==> src/rtl/fetch_pkg.sv <==
// Shared types and constants for the fetch sequencer: FSM states, opcode
// field bounds and the opcodes the sequencer itself has to recognise.
package fetch_pkg;

  typedef enum logic [2:0] {
    S_RESET,
    S_FETCH,
    S_WAIT,
    S_ISSUE,
    S_BRANCH,
    S_HALT
  } state_t;

  localparam int unsigned OPC_HI = 15;
  localparam int unsigned OPC_LO = 12;

  localparam logic [3:0] OP_JR   = 4'hA;
  localparam logic [3:0] OP_JA   = 4'hB;
  localparam logic [3:0] OP_JREG = 4'hC;
  localparam logic [3:0] OP_BRZ  = 4'hD;
  localparam logic [3:0] OP_HALT = 4'hF;

  function automatic logic is_branch(input logic [3:0] opc);
    return (opc == OP_JR) || (opc == OP_JA) || (opc == OP_JREG) || (opc == OP_BRZ);
  endfunction

endpackage

==> src/rtl/mem_wait_timer.sv <==
// Counts consecutive memory-wait cycles; expired marks the last permitted one.
module mem_wait_timer #(
  parameter int unsigned MEM_TIMEOUT = 16
) (
  input  logic clk,
  input  logic rst,
  input  logic clear,
  input  logic enable,
  output logic expired
);

  localparam int unsigned W = $clog2(MEM_TIMEOUT);
  localparam logic [W-1:0] LAST = W'(MEM_TIMEOUT - 1);

  logic [W-1:0] count;

  always_ff @(posedge clk) begin
    if (rst || clear) begin
      count <= '0;
    end else if (enable && !expired) begin
      count <= count + 1'b1;
    end
  end

  assign expired = (count == LAST);

endmodule

==> src/rtl/fetch_sequencer.sv <==
// Fetch-side controller: reads instructions, hands them to execute over
// valid/ready and steers the addressing unit's PC-source selects.
module fetch_sequencer
  import fetch_pkg::*;
#(
  parameter int unsigned MEM_TIMEOUT = 16
) (
  input  logic        clk,
  input  logic        rst,
  input  logic [15:0] DataBus,
  input  logic        memDataReady,
  input  logic        ir_ready,
  input  logic        cond_z,
  output logic        ReadMem,
  output logic [15:0] IR,
  output logic [7:0]  Iside,
  output logic        ir_valid,
  output logic        ResetPC,
  output logic        PCplusI,
  output logic        PCplus1,
  output logic        Iplus0,
  output logic        Rplus0,
  output logic        PCenable,
  output logic        halted,
  output logic        fault
);

  state_t      state;
  state_t      state_next;
  logic [3:0]  opcode;
  logic        load_ir;
  logic        set_fault;
  logic        timer_clear;
  logic        timer_enable;
  logic        timer_expired;

  assign opcode = IR[OPC_HI:OPC_LO];
  assign Iside  = IR[7:0];

  assign timer_clear  = (state == S_FETCH);
  assign timer_enable = (state == S_WAIT) && !memDataReady;

  mem_wait_timer #(
    .MEM_TIMEOUT(MEM_TIMEOUT)
  ) u_timer (
    .clk    (clk),
    .rst    (rst),
    .clear  (timer_clear),
    .enable (timer_enable),
    .expired(timer_expired)
  );

  always_ff @(posedge clk) begin
    if (rst) begin
      state <= S_RESET;
    end else begin
      state <= state_next;
    end
  end

  always_comb begin
    state_next = state;
    ReadMem    = 1'b0;
    ResetPC    = 1'b0;
    PCplusI    = 1'b0;
    PCplus1    = 1'b0;
    Iplus0     = 1'b0;
    Rplus0     = 1'b0;
    PCenable   = 1'b0;
    load_ir    = 1'b0;
    set_fault  = 1'b0;

    unique case (state)
      S_RESET: begin
        ResetPC    = 1'b1;
        PCenable   = 1'b1;
        state_next = S_FETCH;
      end
      S_FETCH: begin
        ReadMem    = 1'b1;
        state_next = S_WAIT;
      end
      S_WAIT: begin
        ReadMem = 1'b1;
        // A word arriving on the last permitted cycle still beats the timeout.
        if (memDataReady) begin
          load_ir    = 1'b1;
          PCplus1    = 1'b1;
          PCenable   = 1'b1;
          state_next = S_ISSUE;
        end else if (timer_expired) begin
          set_fault  = 1'b1;
          state_next = S_HALT;
        end
      end
      S_ISSUE: begin
        if (ir_ready) begin
          if (opcode == OP_HALT) begin
            state_next = S_HALT;
          end else if (is_branch(opcode)) begin
            state_next = S_BRANCH;
          end else begin
            state_next = S_FETCH;
          end
        end
      end
      S_BRANCH: begin
        state_next = S_FETCH;
        case (opcode)
          OP_JR: begin
            PCplusI  = 1'b1;
            PCenable = 1'b1;
          end
          OP_JA: begin
            Iplus0   = 1'b1;
            PCenable = 1'b1;
          end
          OP_JREG: begin
            Rplus0   = 1'b1;
            PCenable = 1'b1;
          end
          OP_BRZ: begin
            PCplusI  = cond_z;
            PCenable = cond_z;
          end
          default: ;
        endcase
      end
      S_HALT: ;
      default: state_next = S_RESET;
    endcase

    // Reset overrides the decode so the PC is cleared from the very first cycle.
    if (rst) begin
      ReadMem  = 1'b0;
      ResetPC  = 1'b1;
      PCplusI  = 1'b0;
      PCplus1  = 1'b0;
      Iplus0   = 1'b0;
      Rplus0   = 1'b0;
      PCenable = 1'b1;
    end
  end

  always_ff @(posedge clk) begin
    if (rst) begin
      IR       <= '0;
      ir_valid <= 1'b0;
      halted   <= 1'b0;
      fault    <= 1'b0;
    end else begin
      if (load_ir) begin
        IR       <= DataBus;
        ir_valid <= 1'b1;
      end else if ((state == S_ISSUE) && ir_ready) begin
        ir_valid <= 1'b0;
      end
      if (set_fault) begin
        fault <= 1'b1;
      end
      if (state_next == S_HALT) begin
        halted <= 1'b1;
      end
    end
  end

endmodule

==> config.mk <==
export PLATFORM = ihp-sg13g2
export DESIGN_NAME = fetch_sequencer
export DESIGN_NICKNAME = d
export VERILOG_FILES = /design/src/rtl/fetch_pkg.sv /design/src/rtl/mem_wait_timer.sv /design/src/rtl/fetch_sequencer.sv
export SDC_FILE = /design/constraint.sdc
export NUM_CORES = 1
export LEC_CHECK = 0
export BUFFER_PORTS_ARGS = -buffer_cell sg13g2_buf_2
export CORE_MARGIN = 24
export CORE_UTILIZATION = 41
export DETAILED_ROUTE_END_ITERATION = 10
export GPL_TIMING_DRIVEN = 0
export PLACE_DENSITY = 0.67
export SLEW_MARGIN = 20
export SYNTH_ARGS = -nofsm -noshare
export SYNTH_HDL_FRONTEND = slang
export SYNTH_SLANG_ARGS = --single-unit
export TNS_END_PERCENT = 100
==> constraint.sdc <==
create_clock -name clk -period 1.02 [get_ports clk]
set_input_delay 0 -clock clk [delete_from_list [all_inputs] [get_ports clk]]
set_output_delay 0 -clock clk [all_outputs]
set_load 0.02 [all_outputs]
After elaboration in Yosys (flattened, before gate mapping)
Index checks and enable logic that the tools add are counted.
Word-level totals
  register bits after elaboration: 26
  output and inout bits: 34
Operators by class
  add/subtract/negate cells: 1
  equal/unequal tests: 12
  multiplexer cells: 30
  reduce and logical (&&, ||, !) cells: 14
Operators with widths (number)
  $eq 4x4->1 const B: 6
  $mux 1: 21
  $mux 3: 5
  $pmux 3 s5: 1
  $eq 3x3->1 const B: 3
  $eq 3x2->1 const B: 2
  $add 4x1->4 const B: 1
  $logic_or 1x1->1: 4
  $pmux 1 s2: 2
  $reduce_or 2->1: 2
  $eq 3x1->1 const B: 1
  $logic_and 1x1->1: 3
  $logic_not 3->1: 1
  $pmux 1 s3: 1
  $reduce_or 3->1: 1
  $logic_not 1->1: 2
  $reduce_bool 2->1: 1

Logic depth before layout (Yosys ltp)
Gate-level depths: netlist (run 1).
  depth in word-level cells: 9
  mapped depth: 6

By module
A second synthesis (run 1) with hierarchy kept.
Second synthesis, totals
  cell total of the unflattened synthesis: 168
  area total of the unflattened synthesis: 2692.5 µm²
By module, submodules not included
  fetch_sequencer: times used 1, cells an instance 147, area an instance 2318.8 µm²
  mem_wait_timer: times used 1, cells an instance 21, area an instance 373.8 µm²

Worst setup path before layout (run 1)
OpenSTA, ideal clock, no wires.
  path kind: flip-flop to flip-flop
  start: register u_timer.count[1]
  end: register halted
  arrival time: 714 ps
  slack: 168 ps
  stages on the path, launching flop included: 5
  path buffers: 0
  clock period less this slack: 852 ps
  cell sequence: dfrbpq_1 -> nand4_1 -> nor4_2 -> nor2b_1 -> a221oi_1
Between the ends
  cells in the longest elaborated chain, start to end: 5
RTL lines
  start: declaration: line mem_wait_timer.sv:15  | logic [W-1:0] count;
  start signal: assignment: line mem_wait_timer.sv:21  | count <= count + 1'b1;
  $eq 4x4->1: line mem_wait_timer.sv:25  | assign expired = (count == LAST);
  $mux 3: line fetch_sequencer.sv:91  | end else if (timer_expired) begin
  $mux 3: line fetch_sequencer.sv:86  | if (memDataReady) begin
  $pmux 3 s5: line fetch_sequencer.sv:73  | unique case (state)
  $eq 3x3->1: line fetch_sequencer.sv:161  | if (state_next == S_HALT) begin
  end signal: assignment: line fetch_sequencer.sv:149  | halted <= 1'b0;
  end signal: assignment: line fetch_sequencer.sv:162  | halted <= 1'b1;
  end: declaration: line fetch_sequencer.sv:24  | output logic halted,
Every way passes these cells.
A chain may end at the register's enable or synchronous reset.

Worst setup path in the final report (run 1)
  start: register state[1]
  end: output PCplus1
Between the ends
  cells in the longest elaborated chain, start to end: 3
RTL lines
  start: declaration: line fetch_sequencer.sv:28  | state_t state;
  start signal: assignment: line fetch_sequencer.sv:57  | state <= state_next;
  $eq 3x2->1: line fetch_sequencer.sv:73
  $mux 1: line fetch_sequencer.sv:73
  $mux 1: line fetch_sequencer.sv:134  | if (rst) begin
  end: declaration: line fetch_sequencer.sv:20  | output logic PCplus1,
Every way passes these cells.

==> metrics.cfg, run 1 <==
[yosys]
synth.avg_cell_area_um2=15.08
synth.top_cell.area_share=0.5029
synth_ff_type=dfrbpq_1
synthesis.area_um2=2533
synth_warnings=1
yosysTopAreaCell=dfrbpq_1
yosys-top-cells-area=dfrbpq_1 (50%), nand2_1 (10%), a21oi_1 (9.0%)
postSynthCellCount=168
ys_seq_area_frac=0.5029
synth.distinct_cells=27
synth.ff_latch_count=26

[worst_setup_path]
required_ns=1.02
startpoint_type=register
critPathLaunch=state[1]
cpMostUsedCell=buf_8
path_max_fanout=4
cp_slowest_cell=dfrbpq_2
cpPeakStageDelay_ns=0.20
r2r-start=u_timer.count[0]
cp_cell_sequence=nor2b_2 -> buf_1 -> nand3b_1 -> buf_2 -> buf_8 -> nor2_2 -> buf_8
end_kind=primary output
path_buf_inv=4
crit_type=register to primary output
crit_family=buffers and inverters
cp.arrival_ns=1.01

[cts]
cts.sinks=26
root_buffer=buf_4
tritoncts=done
cts.htree.levels=2
numCtsBuffers=5
clk_latency_ns=0.19
clk_pin_slew_worst_paths_ns=0.05
cts_buffer_depth=2

[finish]
layout-drive-gt1-share=0.3199
final_nets=318
area_delta_synth_final_pct=54.01
layout_commonest_cell=buf_2
antenna_cells=0
final_cell_mix=buf_2 (61), nand2_1 (36), buf_1 (27)

[timing]
setup_tns_ns=0
setup_ws_ns=0.006569
hold_viol=0
finalSetupViolations=0
drv_fanout=0
worst_pin_slew_ns=0.1771
hold_ws_ns=0.04867
clock_skew_ns=0.004227
max_freq_ghz=0.9867
drv_slew=0
fin_crit_sh=0.9936
min_period_ns=1.013
rsz0062_at_grt=true
slew_headroom=0.9294

[floorplanning]
die_w_um=126.6
dieArea_um2=16030
die_y_um=126.6
initial_utilization=0.4282
io_pins=55
tap_cells=0
core_area_um2=5915
rows=20

[route]
wirelength_mm=6.448
route.vias.total=1457
ant_nets=0
routedWlPerCell_um=21.71
via_per_inst=4.906
wl_metal3_mm=2.637
metal4WireLength_um=137
dr.pass1.iters=4
top_layer=Metal4
wl_metal2_mm=3.673
first_iter_violations=121
drc_errors=0

[global_route]
antenna_found_initial=0
grt_pass1_wl_mm=9.540
grt_pass1_vias=1449
grt.total_usage=0.05506
grt_max_degree=9
overflow=0

[run_status]
status=finished clean

[power_and_ir_drop]
comb_power_share=0.155
p_sw_mw=0.3946
powerDensity_nw_per_um2=558.6
p_clk_frac=0.186
p_leak_nw=152.2
max-vdd-ir-drop_mv=6.982
finalPower_mw=2.179
p_sw_frac=0.1811
seq_power_share=0.659
internal-power_mw=1.784

[place]
pre_cts_slack_ns=-0.2756
dp_hpwl_mm=4.638
portBuffers=53
place_congestion=0.5160

[run]
maxCapViolations=0

[min_path]
hp-class=primary input to register
hold_start=rst

metrics by stage:
stage | instances | utilization | cell area [µm²]
floorplan | 193 | - | 2714
global placement | 246 | 0.5402 | 3195
detailed placement | 254 | 0.5500 | 3253
CTS | 284 | 0.6350 | 3756
global route | 297 | 0.6595 | 3901
finish | 297 | 0.6595 | 3901
registers in the layout, summed over array words and instances, names as in the netlist:
| register | cells |
|---|---|
| ir_valid | 1 |
| u_timer.count | 4 |
| IR | 16 |
| halted | 1 |
| fault | 1 |
| state | 3 |
logic make-up after synthesis:
logic type	Yosys count	synth area share
AND/OR/NAND/NOR	85	0.2894
AO/OA/AOI/OAI	33	0.1239
flip-flops	26	0.5029
buffers and inverters	22	0.07307
multiplexers	1	0.007880
other	1	0.002865
final cells by class:
cell class              count  area (µm²)
plain buffers              16       145.2
inverters                   5       27.22
clock buffers               5       72.58
flip-flops and latches     26        1285
tie cells                  26       188.7
clock inverters             2       10.89
fillers                   305        2014
multi-input cells         119        1098
repair buffers             98        1074
path summary, 6_finish.rpt:
path         endpoint  slack [ns]  cells after the start
min            IR[15]        0.05                      2
max reg2reg  state[2]        0.03                      6
min reg2reg    IR[11]        0.30                      2
max           PCplus1       0.007                      7
synth_stat cells (all sizes together), types with 3 or more instances:
library cell and instances:
nand2 36, dfrbpq 26, nand4 7, a22oi 3, nor3 5, inv 5, nor2 11, o21ai 3
nor2b 9, a21oi 25, nand2b 9, buf 17
per-layer routing:
layer   track usage  vias to the layer above
Metal4            0                        0
Metal1            -                      809
Metal2       0.1457                      613
Metal3      0.08219                       35
Metal5            0                        -
power groups by stage:
stage	logic, mW	clock network (mW)	registers, mW
after CTS	0.316	0.420	1.44
after global routing	0.368	0.455	1.44
final	0.337	0.405	1.44
after floorplan	0.137	0	1.46
after global placement	0.235	0	1.45
after detailed placement	0.244	0	1.45
timing repair:
item / 4_1_cts / 5_1_grt
hold endpoints to repair: 16 / 0
pin swaps: 8 / 14
cloned: 0 / 0
setup buffers: 8 / 14
endpoints found under the setup margin: 21 / 24
hold buffers: 16 / 0
gates resized for setup: 22 / 19
Note: power is estimated with default switching activity, not from simulation.
==> run 2, diff against run 1 <==
--- a/config.mk
+++ b/config.mk
@@ -10,7 +10,8 @@
 export CORE_UTILIZATION = 41
 export DETAILED_ROUTE_END_ITERATION = 10
 export GPL_TIMING_DRIVEN = 0
-export PLACE_DENSITY = 0.67
+export PLACE_DENSITY = 0.68
+export REMOVE_ABC_BUFFERS = 1
 export SLEW_MARGIN = 20
 export SYNTH_ARGS = -nofsm -noshare
 export SYNTH_HDL_FRONTEND = slang
==> run 2 against run 1 <==
The flow now finishes with violations (negative setup slack). Die area unchanged. Sequential share of layout area increased by 0.34 points. Cell count decreased by 2.4%. Worst hold slack improved by 0.017 ns. Power about the same. Core utilization decreased by 0.86 points. Count of clock-buffer cells in the layout unchanged. Flip-flop and latch count unchanged. Global-route usage decreased by 0.19 points. Clock power increased by 1%. Critical path type is now register to register.
==> metrics.cfg, run 2 (same netlist as run 1, synthesis figures left out) <==
[run_status]
status=complete, but fails checks
violations=negative setup slack

[finish]
final_cell_mix=buf_2 (57), nand2_1 (36), tiehi (26)
largest_reg_flops=16  ; unchanged
instances_no_fill=290  ; -2.4%
antenna_cells=0  ; unchanged
area_delta_synth_final_pct=52.01
postLayoutCoreUtil=0.6509  ; -0.008589
top_regs=IR: 16 flops, u_timer.count: 4 flops, state: 3 flops
layout-drive-gt1-share=0.3034  ; -0.01642
layout_commonest_cell=buf_2
largest-register=IR
final_nets=311  ; -2.2%

[power_and_ir_drop]
p_leak_nw=153.0  ; +0.49%
powerDensity_nw_per_um2=566.0  ; +1.3%
max-vdd-ir-drop_mv=4.974  ; -29%
finalPower_mw=2.179  ; about the same

[floorplanning]
die_y_um=126.6  ; unchanged
die_w_um=126.6  ; unchanged
dieArea_um2=16030  ; unchanged
core_area_um2=5915  ; unchanged
tap_cells=0  ; unchanged
rows=20  ; unchanged
initial_utilization=0.4282  ; unchanged
io_pins=55  ; unchanged

[route]
routedWlPerCell_um=20.61  ; -5.1%
via_per_inst=4.852  ; -1.1%
drc_errors=0  ; unchanged
first_iter_violations=73  ; -40%
route.vias.total=1407  ; -3.4%
wirelength_mm=5.978  ; -7.3%
ant_nets=0  ; unchanged
dr.pass1.iters=4  ; unchanged

[global_route]
antenna_found_initial=0  ; unchanged
overflow=0  ; unchanged
grt_pass1_vias=1512  ; +4.3%
grt.total_usage=0.05315  ; -0.001914
grt_pass1_wl_mm=9.424  ; -1.2%
grt_max_degree=9  ; unchanged

[worst_setup_path]
cpPeakStageDelay_ns=0.20  ; about the same
path_max_fanout=3  ; -1
r2r-start=state[1]
rr_worst_depth=7  ; +1
path_buf_inv=3  ; -1
required_ns=1.09  ; +0.07 ns
cp.arrival_ns=1.11  ; +0.10 ns
cpMostUsedCell=buf_2
crit_cells=7  ; unchanged
cp_cell_sequence=buf_8 -> nor2b_2 -> buf_2 -> buf_2 -> nand4_1 -> mux2_2 -> nor2b_1
end_kind=register
crit_type=register to register
crit_family=simple AND/OR/NAND/NOR gates
cp_slowest_cell=dfrbpq_2
startpoint_type=register
r2r_end=u_timer.count[2]
r2r_setup_slack_ns=-0.02  ; -0.05 ns

[timing]
worst_pin_slew_ns=0.1954  ; +0.01828 ns
slew_headroom=0.9221  ; -0.007291
drv_slew=0  ; unchanged
setup_ws_ns=-0.01960  ; -0.02617 ns
rsz0062_at_grt=true
min_period_ns=1.040  ; +0.02617 ns
drv_fanout=0  ; unchanged
clock_skew_ns=0.004501  ; +0.0002745 ns
finalSetupViolations=4  ; +4
fin_crit_sh=1.019  ; +0.02566
setup_tns_ns=-0.04067  ; -0.04067 ns
hold_viol=0  ; unchanged
max_freq_ghz=0.9619  ; -2.5%

[place]
portBuffers=54  ; +1.9%
dp_hpwl_mm=4.460  ; -3.8%
dp.cells=244  ; -3.9%
place_congestion=0.5437  ; +5.4%

[min_path]
hp-class=primary input to register
hold_start=memDataReady
hold_path_end=fault
min_path_cells=4  ; +2

[cts]
tritoncts=done
clk_pin_slew_worst_paths_ns=0.05  ; about the same
cts.htree.levels=2  ; unchanged
clk_latency_ns=0.20  ; about the same
root_buffer=buf_4
numCtsBuffers=5  ; unchanged
cts.sinks=26  ; unchanged
cts_buffer_depth=2  ; unchanged

[run]
maxCapViolations=0  ; unchanged

run 2: cell count changes in the layout (fill, tap and decap cells not counted), sizes merged:
cell         change
buf              -8
dlygate4sd3      +1
run 2: area by class of cell:
class	count	area [µm²]
Multi-Input combinational cell	119	1092
Sequential cell	26	1281
Inverter	5	27.22
Fill cell	316	2065
Clock buffer	5	72.58
Timing Repair Buffer	107	1178
Tie cell	26	188.7
Clock inverter	2	10.89
run 2: worst min-delay path, cell delays in order:
cell and delay (ns):
buf_2 0.07, nor4_2 0.05, nor2_1 0.07, nor2_1 0.04
run 2: how the worst max path moves through the flow:
| stage | start | end |
|---|---|---|
| 6_report | state[1] | u_timer.count[2] |
| 5_1_grt | state[1] | PCplus1 |
| 4_1_cts | state[1] | PCplus1 |
| 3_5_place_dp | state[1] | IR[15] |
| 3_3_place_gp | state[1] | IR[15] |
| 2_1_floorplan | state[1] | IR[0] |
run 2: where the power goes:
part / switching, mW / internal, mW / total, mW
logic: 0.156 / 0.180 / 0.335
registers: 0.0166 / 1.42 / 1.43
clock network: 0.221 / 0.187 / 0.409
total: 0.394 / 1.79 / 2.18
run 2: per-stage QoR:
step	area (µm²)	setup slack, ns	hold WS (ns)
global placement	3046	-0.4839	0.1705
detailed placement	3148	-0.3367	0.1460
finish	3850	-0.01960	0.06543
floorplan	2556	-0.09660	0.05272
CTS	3736	-0.03998	0.06904
global route	3850	-0.08841	0.09205
run 2: repair_timing:
| item | CTS | global route |
|---|---|---|
| hold buffers | 17 | 0 |
| setup endpoints to repair | 22 | 29 |
| endpoints found under the hold margin | 16 | 0 |
| pin swaps | 5 | 9 |
| gates resized for setup | 24 | 12 |
| setup buffers | 18 | 8 |
run 2: layer usage:
layer / vias up / global-route usage / routed length [µm]
Metal5: - / 0 / 0
Metal4: 0 / 0 / 62
Metal2: 592 / 0.1278 / 3233
Metal1: 792 / - / -
Metal3: 23 / 0.08914 / 2682
